--- src/rtl/cpu_ctrl_pkg.sv ---
// Shared constants for the run-control sequencer: FSM state
// encoding and default widths / halt service code.
package cpu_ctrl_pkg;

   typedef enum logic [1:0] {
      RUN    = 2'b00,
      PAUSED = 2'b01,
      STEP   = 2'b10,
      HALTED = 2'b11
   } run_state_t;

   localparam int unsigned DEF_CNT_W       = 32;
   localparam int unsigned DEF_LED_W       = 32;
   localparam int unsigned DEF_SYNC_STAGES = 2;
   localparam int unsigned DEF_HALT_CODE   = 10;

   // Syscall asks for a halt when $v0 holds the halt service code.
   function automatic logic is_halt_sc(
      input logic        sc,
      input logic [31:0] v0,
      input logic [31:0] code
   );
      return sc & (v0 == code);
   endfunction

endpackage

--- src/rtl/Counter.sv ---
// Free-running enable-gated up counter, wraps modulo 2^W.
// Ports: clk, rst (async active-low), counter_enable -> o_count.
module Counter #(
   parameter int unsigned W = 32
) (
   input  logic         clk,
   input  logic         rst,
   input  logic         counter_enable,
   output logic [W-1:0] o_count
);

   logic [W-1:0] r_count;

   always_ff @(posedge clk or negedge rst) begin
      if (!rst) begin
         r_count <= '0;
      end else if (counter_enable) begin
         r_count <= r_count + 1'b1;
      end
   end

   assign o_count = r_count;

endmodule

--- src/rtl/sync_edge.sv ---
// Multi-flop synchronizer for an asynchronous pin plus a one-cycle
// rising-edge pulse on the synchronized level.
// Ports: clk, rst (async active-low), i_async -> o_level, o_pulse.
module sync_edge #(
   parameter int unsigned STAGES = 2
) (
   input  logic clk,
   input  logic rst,
   input  logic i_async,
   output logic o_level,
   output logic o_pulse
);

   // Fewer than two flops cannot resolve metastability; clamp.
   localparam int unsigned N = (STAGES < 2) ? 2 : STAGES;

   logic [N-1:0] r_sync;
   logic         r_prev;

   always_ff @(posedge clk or negedge rst) begin
      if (!rst) begin
         r_sync <= '0;
         r_prev <= 1'b0;
      end else begin
         r_sync <= {r_sync[N-2:0], i_async};
         r_prev <= r_sync[N-1];
      end
   end

   assign o_level = r_sync[N-1];
   assign o_pulse = r_sync[N-1] & ~r_prev;

endmodule

--- src/rtl/cpu_run_ctrl.sv ---
// Run-control sequencer for the single-cycle MIPS core: pause/step
// gating of the PC write enable, syscall halt / LED display, and the
// cycle / taken-branch / jump performance counters.
// Ports: clk, rst (async active-low), pause, step, syscall,
//   syscall_v0, syscall_a0, branch_cond, branch_taken, jump ->
//   pc_enable (comb), halted, run_state, total_cycles,
//   condi_branch_num, uncondi_branch_num, led_data_in.
module cpu_run_ctrl
   import cpu_ctrl_pkg::*;
#(
   parameter int unsigned CNT_W       = DEF_CNT_W,
   parameter int unsigned LED_W       = DEF_LED_W,
   parameter int unsigned SYNC_STAGES = DEF_SYNC_STAGES,
   parameter int unsigned HALT_CODE   = DEF_HALT_CODE
) (
   input  logic             clk,
   input  logic             rst,
   input  logic             pause,
   input  logic             step,
   input  logic             syscall,
   input  logic [31:0]      syscall_v0,
   input  logic [31:0]      syscall_a0,
   input  logic             branch_cond,
   input  logic             branch_taken,
   input  logic             jump,
   output logic             pc_enable,
   output logic             halted,
   output logic [1:0]       run_state,
   output logic [CNT_W-1:0] total_cycles,
   output logic [CNT_W-1:0] condi_branch_num,
   output logic [CNT_W-1:0] uncondi_branch_num,
   output logic [LED_W-1:0] led_data_in
);

   localparam logic [31:0] HALT_V0 = 32'(HALT_CODE);

   run_state_t       r_state;
   run_state_t       w_next;
   logic             r_halted;
   logic [LED_W-1:0] r_led;

   logic w_pause_s;
   logic w_pause_pulse;
   logic w_step_s;
   logic w_step_pulse;

   logic w_exec;
   logic w_halt_sc;
   logic w_commit;
   logic w_cond_en;
   logic w_jump_en;
   logic w_led_en;

   sync_edge #(
      .STAGES (SYNC_STAGES)
   ) u_sync_pause (
      .clk     (clk),
      .rst     (rst),
      .i_async (pause),
      .o_level (w_pause_s),
      .o_pulse (w_pause_pulse)
   );

   sync_edge #(
      .STAGES (SYNC_STAGES)
   ) u_sync_step (
      .clk     (clk),
      .rst     (rst),
      .i_async (step),
      .o_level (w_step_s),
      .o_pulse (w_step_pulse)
   );

   // State register
   always_ff @(posedge clk or negedge rst) begin
      if (!rst) begin
         r_state  <= RUN;
         r_halted <= 1'b0;
      end else begin
         r_state  <= w_next;
         r_halted <= (w_next == HALTED);
      end
   end

   // Next-state logic
   always_comb begin
      w_next = r_state;
      unique case (r_state)
         RUN: begin
            if (w_exec & w_halt_sc) begin
               w_next = HALTED;
            end else if (w_pause_s) begin
               w_next = PAUSED;
            end else begin
               w_next = RUN;
            end
         end
         PAUSED: begin
            // Release wins over a coincident step press.
            if (!w_pause_s) begin
               w_next = RUN;
            end else if (w_step_pulse) begin
               w_next = STEP;
            end else begin
               w_next = PAUSED;
            end
         end
         STEP: begin
            // Always return through PAUSED; RUN follows if released.
            w_next = w_halt_sc ? HALTED : PAUSED;
         end
         HALTED: begin
            w_next = HALTED;
         end
         default: begin
            w_next = RUN;
         end
      endcase
   end

   // Output / enable logic
   always_comb begin
      w_halt_sc = is_halt_sc(syscall, syscall_v0, HALT_V0);
      w_exec    = ((r_state == RUN) & ~w_pause_s) | (r_state == STEP);
      // An executing halt syscall counts as a cycle but not a commit.
      w_commit  = w_exec & ~w_halt_sc;
      w_cond_en = w_commit & branch_cond & branch_taken;
      w_jump_en = w_commit & jump;
      w_led_en  = w_commit & syscall;
      pc_enable = w_commit & rst;
   end

   always_ff @(posedge clk or negedge rst) begin
      if (!rst) begin
         r_led <= '0;
      end else if (w_led_en) begin
         r_led <= syscall_a0[LED_W-1:0];
      end
   end

   Counter #(
      .W (CNT_W)
   ) u_cnt_total (
      .clk            (clk),
      .rst            (rst),
      .counter_enable (w_exec),
      .o_count        (total_cycles)
   );

   Counter #(
      .W (CNT_W)
   ) u_cnt_cond (
      .clk            (clk),
      .rst            (rst),
      .counter_enable (w_cond_en),
      .o_count        (condi_branch_num)
   );

   Counter #(
      .W (CNT_W)
   ) u_cnt_jump (
      .clk            (clk),
      .rst            (rst),
      .counter_enable (w_jump_en),
      .o_count        (uncondi_branch_num)
   );

   assign halted      = r_halted;
   assign run_state   = r_state;
   assign led_data_in = r_led;

   // Pause edge pulse is not needed by the sequencer.
   logic w_unused;
   assign w_unused = w_pause_pulse;

endmodule

--- config.mk ---
export PLATFORM = ihp-sg13g2
export DESIGN_NAME = cpu_run_ctrl
export DESIGN_NICKNAME = d
export VERILOG_FILES = /design/src/rtl/cpu_ctrl_pkg.sv /design/src/rtl/Counter.sv /design/src/rtl/sync_edge.sv /design/src/rtl/cpu_run_ctrl.sv
export SDC_FILE = /design/constraint.sdc
export NUM_CORES = 1
export LEC_CHECK = 0
export BUFFER_PORTS_ARGS = -buffer_cell sg13g2_buf_4
export CORE_AREA = 18 18 161 164
export CTS_BUF_LIST = sg13g2_buf_16
export DETAILED_ROUTE_END_ITERATION = 16
export DIE_AREA = 0 0 179 182
export PLACE_DENSITY = 0.85
export SLEW_MARGIN = 15
export SYNTH_ARGS = -nofsm -noshare
export SYNTH_HDL_FRONTEND = slang
export SYNTH_SLANG_ARGS = --single-unit
export TNS_END_PERCENT = 100
--- constraint.sdc ---
create_clock -name clk -period 3.3 [get_ports clk]
set_clock_uncertainty 0.05 [all_clocks]
set_input_delay 0.165 -clock clk [delete_from_list [all_inputs] [get_ports clk]]
set_output_delay 0.165 -clock clk [all_outputs]
set_load 0.005 [all_outputs]
After elaboration in Yosys (flattened, before gate mapping)
Index checks and enable logic that the tools add are counted.
- register bits: 136
- input bits: 72
- output and inout port bits: 132
- logic and storage cells: 38
- add/sub/neg operators: 3
- equality and inequality tests: 5
- mux-type cells: 6
- bitwise logic cells: 14
- reduce and logical (&&, ||, !) cells: 1
- operator list (operator ; count):
    $add 32x1->32 const B ; 3
    $eq 32x4->1 const B ; 1
    $and 1x1->1 ; 10
    $mux 2 ; 4
    $pmux 2 s4 ; 1
    $eq 2x2->1 const B ; 3
    $not 1->1 ; 3
    $eq 2x1->1 const B ; 1
    $logic_not 2->1 ; 1
    $mux 1 ; 1
    $or 1x1->1 ; 1

Longest topological paths before layout
Gate-level depths: netlist of the first run.
- depth after elaboration: 7
- depth in mapped cells: 8
- gate-level depth less buffers: 5

Modules after synthesis
From an unflattened synthesis of the first run, not the netlist that was laid out.
- cell total of the unflattened synthesis: 463
- area, all modules: 10855.5 um^2
- modules (own cells, without submodules) (module ; times used ; cells each ; area an instance (um^2) ; seq. area each (um^2)):
    Counter ; 3 ; 118 ; 2585.5 ; 1567.6
    cpu_run_ctrl ; 1 ; 101 ; 2779.6 ; 1714.6
    sync_edge ; 2 ; 4 ; 159.7 ; 147.0

Worst setup path after synthesis of the first run
Ideal clock, no wire load.
- path type: in2reg
- start: input syscall_v0[23]
- end: register r_led[10], in the netlist led_data_in[10]
- setup time: 0.117 ns
- arrival time: 1.226 ns
- data required time: 3.133 ns
- slack: 1.906 ns
- cell stages on the path: 8
- buffers on the path: 3
- path through: or4_1 -> nor4_1 -> nand4_1 -> buf_1 -> and3_1 -> buf_1 -> buf_2 -> mux2_1
- cells in the longest elaborated chain, start to end: 5
- ends and longest elaborated chain (what ; line ; RTL):
    start: declaration ; cpu_run_ctrl.sv:21 ; input logic [31:0] syscall_v0,
    $eq 32x4->1 ; cpu_ctrl_pkg.sv:23 ; return sc & (v0 == code);
    $and 1x1->1 ; cpu_ctrl_pkg.sv:23 ;
    $not 1->1 ; cpu_run_ctrl.sv:126 ; w_commit = w_exec & ~w_halt_sc;
    $and 1x1->1 ; cpu_run_ctrl.sv:126 ;
    $and 1x1->1 ; cpu_run_ctrl.sv:129 ; w_led_en = w_commit & syscall;
    end signal: assignment ; cpu_run_ctrl.sv:137 ; r_led <= syscall_a0[LED_W-1:0];
    end: declaration ; cpu_run_ctrl.sv:40 ; logic [LED_W-1:0] r_led;
Every way passes these cells.
A chain may end at the register's enable or synchronous reset.

Worst setup path after layout of the first run
- start: register u_cnt_total.r_count[0], in the netlist u_cnt_total.o_count[0]
- end: register u_cnt_total.r_count[26], in the netlist u_cnt_total.o_count[26]
- cells in the longest elaborated chain, start to end: 1
- ends and longest elaborated chain (what ; line ; RTL):
    start: declaration ; Counter.sv:12 ; logic [W-1:0] r_count;
    start signal: assignment ; Counter.sv:18 ; r_count <= r_count + 1'b1;
    $add 32x1->32 ; Counter.sv:18 ;
Every way passes these cells.

==> results of run 1 <==
## synth_stat cells (6+ instances only)
master / count / share of area (%)
xor2_1: 46 / 6.1
and2_1: 10 / 0.82
buf_1: 23 / 1.5
nor4_1: 33 / 3.3
and3_1: 7 / 0.81
nand4_1: 41 / 4.0
nor2_1: 14 / 0.92
nand3_1: 32 / 2.6
nor3_1: 21 / 1.7
inv_1: 6 / 0.30
mux2_1: 32 / 5.3
and4_1: 7 / 0.92
nand2_1: 35 / 2.3
xnor2_1: 50 / 6.6
dfrbpq_1: 136 / 60
## area by class of cell
class | count | share of cell area (%)
inverters | 6 | 0.199
flip-flops and latches | 136 | 40.6
multi-input cells | 348 | 25.2
repair buffers | 249 | 20.1
clock inverters | 8 | 0.266
clock buffers | 49 | 13.6
## placed cells by master (no fill, tap or decap)
| cell type | netlist | layout |
|---|---|---|
| and2_1 | 10 | 10 |
| buf_16 | 0 | 49 |
| buf_1 | 23 | 44 |
| xor2_1 | 46 | 46 |
| nand2_1 | 35 | 35 |
| nor4_2 | 3 | 3 |
| or2_2 | 1 | 1 |
| and3_1 | 7 | 7 |
| nand4_1 | 41 | 41 |
| or2_1 | 3 | 3 |
| nor2_1 | 14 | 14 |
| and4_1 | 7 | 7 |
| or3_1 | 1 | 1 |
| nor3_1 | 21 | 21 |
| xnor2_1 | 50 | 50 |
| nor2b_1 | 1 | 1 |
| o21ai_1 | 2 | 2 |
| nand2b_1 | 3 | 3 |
| a21oi_1 | 4 | 4 |
| dlygate4sd3_1 | 0 | 2 |
| or4_1 | 2 | 2 |
| buf_4 | 0 | 203 |
| mux2_1 | 32 | 32 |
| nor4_1 | 33 | 33 |
| dfrbpq_1 | 136 | 136 |
| inv_1 | 6 | 14 |
| nand3_1 | 32 | 32 |
## kinds of logic after synthesis
group | Yosys count
compound gates | 6
xor+xnor | 96
buf+inv | 33
flops | 136
mux | 32
simple gates | 214
## power by group through the flow
stage	Sequential [mW]	Clock, mW	Combinational (mW)
2_1_floorplan	2.24	0	0.00222
3_3_place_gp	2.24	0	0.0743
3_5_place_dp	2.24	0	0.0766
4_1_cts	2.23	2.91	0.0798
5_1_grt	2.23	3.00	0.0845
6_report	2.23	2.92	0.0795
## per-layer routing
metal	global-route usage (%)	part of all wire [%]
Metal2	29.2	52
Metal3	17.2	43
Metal4	0.772	5.2
Metal5	0	0.078
## what timing repair did
item | CTS | global route
gates resized for setup | 0 | 0
setup buffers | 0 | 0
hold endpoints to repair | 2 | 0
hold buffers | 2 | 0
## registers in the layout (all words and copies together), names as in the netlist
register,count
halted,1
u_cnt_cond.o_count,32
u_sync_step.r_prev,1
u_cnt_jump.o_count,32
u_sync_step.r_sync,2
u_cnt_total.o_count,32
u_sync_pause.r_sync,2
led_data_in,32
run_state,2
## final timing paths
path | end | cells after the start
worst max-delay path | u_cnt_total.o_count[26] | 5
worst min-delay path | led_data_in[19] | 2
worst max register to register | u_cnt_total.o_count[26] | 5
worst min register to register | u_sync_step.r_sync[1] | 0
max in group asynchronous | u_cnt_cond.o_count[5] | 5
min in group asynchronous | led_data_in[17] | 1
## metrics by stage
stage | instances | util (%)
finish | 796 | 80.1
global route | 796 | 80.1
CTS | 796 | 80.1
detailed placement | 737 | 68.8
global placement | 737 | 68.8
floorplan | 517 | -
## worst max-delay path, cell delays in order, from the launching register on
cell,delay (ns)
dfrbpq_1,0.22
and3_1,0.17
nand4_1,0.36
nor4_1,0.55
nand4_1,0.26
xnor2_1,0.14
==> metrics.yaml, run 1 <==
critical_path:
  end_kind: "flop"
  crit_path_start_kind: "flop"
  setup.worst_path.start: "u_cnt_total.o_count[0]"
  worstPathArrival_ns: 1.98
  cp.required_ns: 3.41
  r2r_slack_ns: 1.42
  crit_fanout: 6
  r2r_start: "u_cnt_total.o_count[0]"
  critPathKind: "flop to flop"
power:
  switching_share_pct: 15.2
  power.share.combinational_pct: 1.5
  p_seq_share_pct: 42.7
  power.density_nw_per_um2: 319
  p_leak_nw: 454
  p_switching_uw: 795
  p_total_mw: 5.22
  clkPwrFrac_pct: 55.8
  ir_drop_uv: 4300
  intPower_mw: 4.43
yosys:
  syn_nets: 589
  synthMuxAreaShare_pct: 5.26
  ys.flop_type: "dfrbpq_1"
  synth_simple_gate_area_share_pct: 19.1
  syn-cell-area_um2: 11000
  avgSynthCellArea_um2: 21.3
  synth_xor_xnor_area_share_pct: 12.6
  ys_types: 25
  ys_seq_elements: 136
  synth_compound_area_share_pct: 0.493
  yosys_warnings: 1
  syn_inst: 517
  synth_comb_area_leader: "simple AND/OR/NAND/NOR gates"
  yosysSeqAreaShare_pct: 60.4
timing:
  fin_crit_sh_pct: 56.9
  fmax_ghz: 0.533
  slew_viol_final: 0
  fin_setup_tns_ns: 0
  fanout_violations: 1
  finalCriticalPeriod_ns: 1.88
  setup_viol: 0
  worstMarginPinSlew_ns: 0.549
  finalHoldViolations: 0
  rsz0062_at_grt: "no"
  relSlewSlack_pct: 78.1
  whs_ns: 0.0307
  setup_ws_ns: 1.42
route:
  wl_metal3_um: 12100
  drt-initial-drc-count: 372
  ant_nets: 0
  wl_um: 28200
  drt-metal2-wl_um: 14600
  drc: 0
  drt-vias-per-instance: 6.63
  wl_per_cell_um: 35.4
  drt_first_pass_iters: 5
  dr_total_vias: 5278
  wl_metal4_um: 1460
layout:
  stdcell_area_um2: 16400
  drive_above_1_share_pct: 32.2
  diodes: 0
  layout.area.seq_um2: 6660
  multi_input_area_um2: 4130
  area_growth_pct: 48.6
  fill_cells: 621
  fin_nets: 862
worst_hold_path:
  hp-start: "syscall_a0[19]"
  hold_path.class: "input pin to flop"
placement:
  hpwl_um: 19400
  place_area_um2: 14100
  place_ws_ns: 1.34
  gp_congestion: 0.504
  portBuffers: 203
clocking:
  root_buffer: "buf_16"
  clock_path_buffers: 3
  cts.reportedPaths.clkPinSlew_ns: 0.02
  numCtsBuffers: 49
  htree_levels: 5
  cts_tree: "done"
  cts.sinks: 136
  insertion_delay_ns: 0.28
floorplan:
  coreArea_um2: 20500
  die_h_um: 182
  die_x_um: 179
  start_util_pct: 53.9
  taps: 0
  ioPinCount: 204
  rows: 38
  dieArea_um2: 32600
global_route:
  grt_pass1_vias: 5350
  grt_pass1_wl_um: 42100
  antenna_found_initial: 0
  grt_use_total_pct: 11.5
  globalRoute.totalOverflow: 0
  grt_max_degree: 17
outcome:
  outcome: "finished with violations"
  violations: "fanout limit"
flow_run:
  drv_cap: 0
Power figures use the tool's default switching activity.
==> run 2, diff against run 1 <==
--- a/config.mk
+++ b/config.mk
@@ -6,11 +6,11 @@
 export NUM_CORES = 1
 export LEC_CHECK = 0
 export BUFFER_PORTS_ARGS = -buffer_cell sg13g2_buf_4
-export CORE_AREA = 18 18 161 164
+export CORE_AREA = 18 18 173 176
 export CTS_BUF_LIST = sg13g2_buf_16
 export DETAILED_ROUTE_END_ITERATION = 16
-export DIE_AREA = 0 0 179 182
-export PLACE_DENSITY = 0.85
+export DIE_AREA = 0 0 191 194
+export PLACE_DENSITY = 0.77
 export SLEW_MARGIN = 15
 export SYNTH_ARGS = -nofsm -noshare
 export SYNTH_HDL_FRONTEND = slang
==> constraint.sdc (replaced) <==
create_clock -name clk -period 1.7 [get_ports clk]
set_clock_uncertainty 0.05 [all_clocks]
set_input_delay 0.085 -clock clk [delete_from_list [all_inputs] [get_ports clk]]
set_output_delay 0.085 -clock clk [all_outputs]
set_load 0.005 [all_outputs]
==> run 2 against run 1 <==
The flow still finishes with violations (fanout limit). Largest power group unchanged. Fmax rose by 13%. Hold slack improved by 0.11 ns. Highest routed layer unchanged. First-iteration DRC count shrank 14%. Combinational power rose to 2.7 times the previous value. Clock power increased by 93%.
==> metrics.yaml, run 2 (same netlist as run 1, synthesis figures left out) <==
critical_path:
  crit_path_start_kind: "flop"
  crit_chain: "and3_1 -> nand4_1 -> buf_1 -> nor3_1 -> nand2_1 -> xnor2_1"
  end_kind: "flop"
  cp_top_family: "simple AND/OR/NAND/NOR gates"
  critPathSlowestCell: "nor3_1"
  crit_fanout: 5  # -1
  slowest_delay_ns: 0.32  # -0.23 ns
  critPathKind: "flop to flop"
  critPathBufInv: 1  # +1
  r2r_start: "u_cnt_total.o_count[0]"
  worstPathArrival_ns: 1.77  # -0.21 ns
  cp.required_ns: 1.82  # -1.59 ns
  setup.worst_path.start: "u_cnt_total.o_count[0]"
flow_run:
  drv_cap: 0  # unchanged
power:
  power.density_nw_per_um2: 592  # +86%
  p_leak_nw: 620  # +37%
  p_total_mw: 10.2  # +95%
  ir_drop_uv: 10100  # +140%
layout:
  instances_no_fill: 853  # +7.2%
  layout_common_cells: "buf_4 (205), dfrbpq_1 (136), buf_1 (54)"
  fin_nets: 919  # +6.6%
  drive_above_1_share_pct: 31.3  # -0.86 points
  area_growth_pct: 55.8
  diodes: 0  # unchanged
  layout_commonest_cell: "buf_4"
floorplan:
  dieArea_um2: 37100  # +14%
  start_util_pct: 46.1  # -7.8 points
  ioPinCount: 204  # unchanged
  rows: 41  # +7.9%
  die_h_um: 194  # +6.6%
  die_x_um: 191  # +6.7%
  coreArea_um2: 24000  # +17%
  taps: 0  # unchanged
outcome:
  outcome: "finished with violations"
  violations: "fanout limit"
global_route:
  metal2_usage_pct: 28.9  # -0.25 points
  grt_max_degree: 17  # unchanged
  grt_pass1_wl_um: 44400  # +5.4%
  grt_busiest_layer: "Metal2"
  grt_pass1_vias: 5581  # +4.3%
  use_metal4_pct: 0.0860  # -0.69 points
  antenna_found_initial: 0  # unchanged
  grt_util_metal3_pct: 15.6  # -1.7 points
  globalRoute.totalOverflow: 0  # unchanged
  grt_use_total_pct: 10.7  # -0.76 points
placement:
  gp_congestion: 0.521  # +3.3%
  place_ws_ns: 0.115  # -1.23 ns
  dp.cells: 752  # +2.0%
  hpwl_um: 19600  # +0.90%
  portBuffers: 203  # unchanged
timing:
  rsz0062_at_grt: "yes"
  fmax_ghz: 0.604  # +13%
  fanout_violations: 1  # unchanged
  slew_viol_final: 0  # unchanged
  setup_viol: 0  # unchanged
  whs_ns: 0.137  # +0.107 ns
  fin_crit_sh_pct: 97.4  # +41 points
  finalCriticalPeriod_ns: 1.66  # -0.220 ns
  worstMarginPinSlew_ns: 0.377  # -0.172 ns
  setup_ws_ns: 0.0436  # -1.38 ns
  finalHoldViolations: 0  # unchanged
  relSlewSlack_pct: 85.0  # +6.8 points
route:
  wl_metal4_um: 751  # -49%
  dr_total_vias: 5333  # +1.0%
  wl_um: 29700  # +5.3%
  wl_per_cell_um: 34.8  # -1.7%
  wl_metal3_um: 12600  # +4.4%
  drt-vias-per-instance: 6.25  # -5.7%
  drt-initial-drc-count: 319  # -14%
  ant_nets: 0  # unchanged
  drc: 0  # unchanged
  drt-metal2-wl_um: 16300  # +12%
  drt_first_pass_iters: 4  # -1
clocking:
  cts.sinks: 136  # unchanged
  htree_levels: 5  # unchanged
  numCtsBuffers: 49  # unchanged
  insertion_delay_ns: 0.29  # about the same
  clock_path_buffers: 3  # unchanged
  cts.reportedPaths.clkPinSlew_ns: 0.02  # about the same
  cts_tree: "done"
  root_buffer: "buf_16"
worst_hold_path:
  hp-start: "u_sync_step.r_sync[0]"
  hold_path.class: "flop to flop"
run 2: changes by cell type in the layout (fill, tap and decap cells not counted):
cell,delta
buf_2,+7
dlygate4sd3_1,+37
and2_2,+1
and2_1,-1
buf_1,+10
buf_4,+2
buf_8,+1
run 2: layout make-up:
class / count / area [um2]
fill: 919 / 6770
sequential: 136 / 6660
multi-input combinational: 348 / 4140
timing repair buffer: 306 / 4090
clock buffer: 49 / 2220
clock inverter: 8 / 43.5
inverter: 6 / 32.7
run 2: what timing repair did:
item,CTS,global route
setup buffers,0,5
gates resized for setup,0,1
hold buffers,39,0
hold endpoints to repair,41,0
endpoints found under the setup margin,0,21
run 2: metrics by stage:
step | utilization [%] | instance area [um2] | TNS (ns)
detailed placement | 59.4 | 14200 | 0
CTS | 71.5 | 17100 | 0
floorplan | - | 11000 | 0
finish | 71.8 | 17200 | 0
global route | 71.8 | 17200 | -0.339
global placement | 59.4 | 14200 | 0
run 2: where the power goes:
part	switching [mW]	internal [mW]
registers	0.00109	4.32
clock network	1.45	4.18
logic	0.0795	0.135
run 2: routing by layer:
layer,vias up,share of wire [%]
Metal4,2,2.5
Metal1,2624,-
Metal2,2582,55
Metal3,125,43
Metal5,-,0.034
run 2: worst paths after layout:
check | cells after the start | endpoint | slack (ns)
hold / removal | 0 | u_sync_step.r_sync[1] | 0.14
max in group asynchronous | 5 | u_cnt_jump.o_count[2] | 0.63
setup / recovery | 6 | u_cnt_total.o_count[12] | 0.04
setup reg to reg | 6 | u_cnt_total.o_count[12] | 0.04
min in group asynchronous | 2 | led_data_in[6] | 0.37
hold reg to reg | 0 | u_sync_step.r_sync[1] | 0.14
==> run 3, diff against run 2 <==
--- a/config.mk
+++ b/config.mk
@@ -6,11 +6,11 @@
 export NUM_CORES = 1
 export LEC_CHECK = 0
 export BUFFER_PORTS_ARGS = -buffer_cell sg13g2_buf_4
-export CORE_AREA = 18 18 173 176
+export CORE_AREA = 20 20 167 170
 export CTS_BUF_LIST = sg13g2_buf_16
 export DETAILED_ROUTE_END_ITERATION = 16
-export DIE_AREA = 0 0 191 194
-export PLACE_DENSITY = 0.77
+export DIE_AREA = 0 0 187 190
+export PLACE_DENSITY = 0.81
 export SLEW_MARGIN = 15
 export SYNTH_ARGS = -nofsm -noshare
 export SYNTH_HDL_FRONTEND = slang
==> constraint.sdc (replaced) <==
create_clock -name clk -period 1.67 [get_ports clk]
set_clock_uncertainty 0.05 [all_clocks]
set_input_delay 0.0835 -clock clk [delete_from_list [all_inputs] [get_ports clk]]
set_output_delay 0.0835 -clock clk [all_outputs]
set_load 0.005 [all_outputs]
==> run 3 against run 2 <==
The run still ends with fanout limit unresolved. Sequential cell count did not move. Die area fell by 4.1%. Worst setup slack improved by 0.030 ns.
==> metrics.yaml, run 3 (same netlist as run 1, synthesis figures left out) <==
power:
  ir_drop_uv: 10400  # +3.0%
  power.share.combinational_pct: 2.1  # about the same
  p_total_mw: 10.3  # +1.4%
  p_leak_nw: 440  # -29%
  clkPwrFrac_pct: 55.2  # -0.2 points
  intPower_mw: 8.79  # +1.8%
  switching_share_pct: 14.7  # -0.34 points
  p_seq_share_pct: 42.7  # +0.2 points
  power.density_nw_per_um2: 599  # +1.2%
  p_switching_mw: 1.52  # -0.92%
layout:
  area_growth_pct: 56.0
  drive_above_1_share_pct: 31.5  # +0.24 points
  stdcell_area_um2: 17200  # +0.15%
  fin_nets: 922  # +0.33%
  layout_common_cells: "buf_4 (204), dfrbpq_1 (136), buf_1 (57)"
  diodes: 0  # unchanged
  layout_commonest_cell: "buf_4"
global_route:
  grt_max_degree: 17  # unchanged
  antenna_found_initial: 0  # unchanged
  grt_pass1_vias: 5372  # -3.7%
  grt_use_total_pct: 10.1  # -0.59 points
  grt_pass1_wl_um: 40400  # -8.9%
  globalRoute.totalOverflow: 0  # unchanged
timing:
  setup_ws_ns: 0.0737  # +0.0302 ns
  slew_viol_final: 0  # unchanged
  relSlewSlack_pct: 86.9  # +2.0 points
  rsz0062_at_grt: "no"
  fin_crit_sh_pct: 95.6  # -1.9 points
  finalCriticalPeriod_ns: 1.60  # -0.0602 ns
  fin_setup_tns_ns: 0  # unchanged
  finalHoldViolations: 0  # unchanged
  fmax_ghz: 0.626  # +3.8%
  worstMarginPinSlew_ns: 0.327  # -0.0496 ns
  setup_viol: 0  # unchanged
  fanout_violations: 1  # unchanged
clocking:
  htree_levels: 5  # unchanged
  cts.reportedPaths.clkPinSlew_ns: 0.02  # about the same
  numCtsBuffers: 49  # unchanged
  clock_path_buffers: 3  # unchanged
  insertion_delay_ns: 0.28  # about the same
  cts_tree: "done"
  root_buffer: "buf_16"
  cts.sinks: 136  # unchanged
placement:
  portBuffers: 203  # unchanged
  place_area_um2: 14300  # +0.22%
  place_ws_ns: 0.0642  # -0.0508 ns
  gp_congestion: 0.556  # +6.7%
  hpwl_um: 19800  # +1.0%
worst_hold_path:
  hold_path.class: "flop to flop"
outcome:
  outcome: "finished with violations"
  violations: "fanout limit"
floorplan:
  taps: 0  # unchanged
  ioPinCount: 204  # unchanged
  die_h_um: 190  # -2.1%
  start_util_pct: 52.5  # +6.4 points
  dieArea_um2: 35500  # -4.1%
  rows: 38  # -7.3%
  die_x_um: 187  # -2.1%
  coreArea_um2: 21000  # -12%
critical_path:
  cp.required_ns: 1.78  # -0.04 ns
  slowest_delay_ns: 0.39  # +0.07 ns
  crit_fanout: 8  # +3
  crit_chain: "nand2b_2 -> and2_1 -> buf_2 -> buf_4 -> nand4_1 -> xnor2_1 -> dlygate4sd3_1"
  crit_path_start_kind: "flop"
  end_kind: "flop"
  worstPathArrival_ns: 1.70  # -0.07 ns
  critPathSlowestCell: "dlygate4sd3_1"
  critPathKind: "flop to flop"
route:
  ant_nets: 0  # unchanged
  dr_total_vias: 5116  # -4.1%
  drt_first_pass_iters: 4  # unchanged
  wl_per_cell_um: 32.2  # -7.5%
  wl_um: 27600  # -7.1%
  drc: 0  # unchanged
  drt-vias-per-instance: 5.98  # -4.4%
  drt-initial-drc-count: 310  # -2.8%
flow_run:
  drv_cap: 0  # unchanged
[run 3: layout make-up]
class / count / area, um2
clock buffer: 49 / 2220
clock inverter: 8 / 43.5
fill: 676 / 3820
inverter: 6 / 34.5
multi-input combinational: 348 / 4160
sequential: 136 / 6660
timing repair buffer: 309 / 4090
[run 3: timing repair]
item,in CTS,in global routing
endpoints found under the setup margin,0,14
resized for setup,0,6
setup buffers,0,3
hold buffers,39,0
endpoints found under the hold margin,40,0
[run 3: path summary, 6_finish.rpt]
kind | slack (ns) | end | depth (start not counted) | startpoint
min in group asynchronous | 0.34 | u_sync_step.r_sync[0] | 2 | rst
max reg2reg | 0.07 | u_cnt_cond.o_count[0] | 7 | run_state[1]
max in group asynchronous | 0.70 | u_cnt_cond.o_count[25] | 4 | rst
max | 0.07 | u_cnt_cond.o_count[0] | 7 | run_state[1]
min reg2reg | 0.14 | u_sync_step.r_sync[1] | 0 | u_sync_step.r_sync[0]
min | 0.14 | u_sync_step.r_sync[1] | 0 | u_sync_step.r_sync[0]
[run 3: power by group through the flow]
stage	clock, mW	combinational (mW)	sequential [mW]
2_1_floorplan	0	0.00434	4.43
3_5_place_dp	0	0.153	4.43
3_3_place_gp	0	0.148	4.43
6_report	5.70	0.215	4.40
4_1_cts	5.71	0.211	4.40
5_1_grt	5.88	0.227	4.40
[run 3: through the flow]
step / hold WS, ns / util (%) / instances
after global routing: 0.144 / 81.9 / 856
after detailed placement: 0.126 / 67.8 / 757
after CTS: 0.140 / 81.6 / 853
final: 0.141 / 81.9 / 856
after global placement: 0.126 / 67.8 / 757
after floorplan: 0.0657 / - / 517
[run 3: critical path: cells and delay by family (launching register included)]
family	cells	cell delay [ns]
buffers and inverters	3	0.65
AND/OR/NAND/NOR	3	0.42
flip-flops	1	0.21
XOR/XNOR	1	0.13
[run 3: layer usage]
| metal | wire length [um] | vias to the layer above | global-route usage, % | part of all wire, % |
|---|---|---|---|---|
| Metal2 | 15400 | 2406 | 26.8 | 56 |
| Metal5 | 0 | - | 0 | 0 |
| Metal3 | 11500 | 83 | 14.9 | 42 |
| Metal4 | 667 | 0 | 0 | 2.4 |
| Metal1 | - | 2627 | - | - |
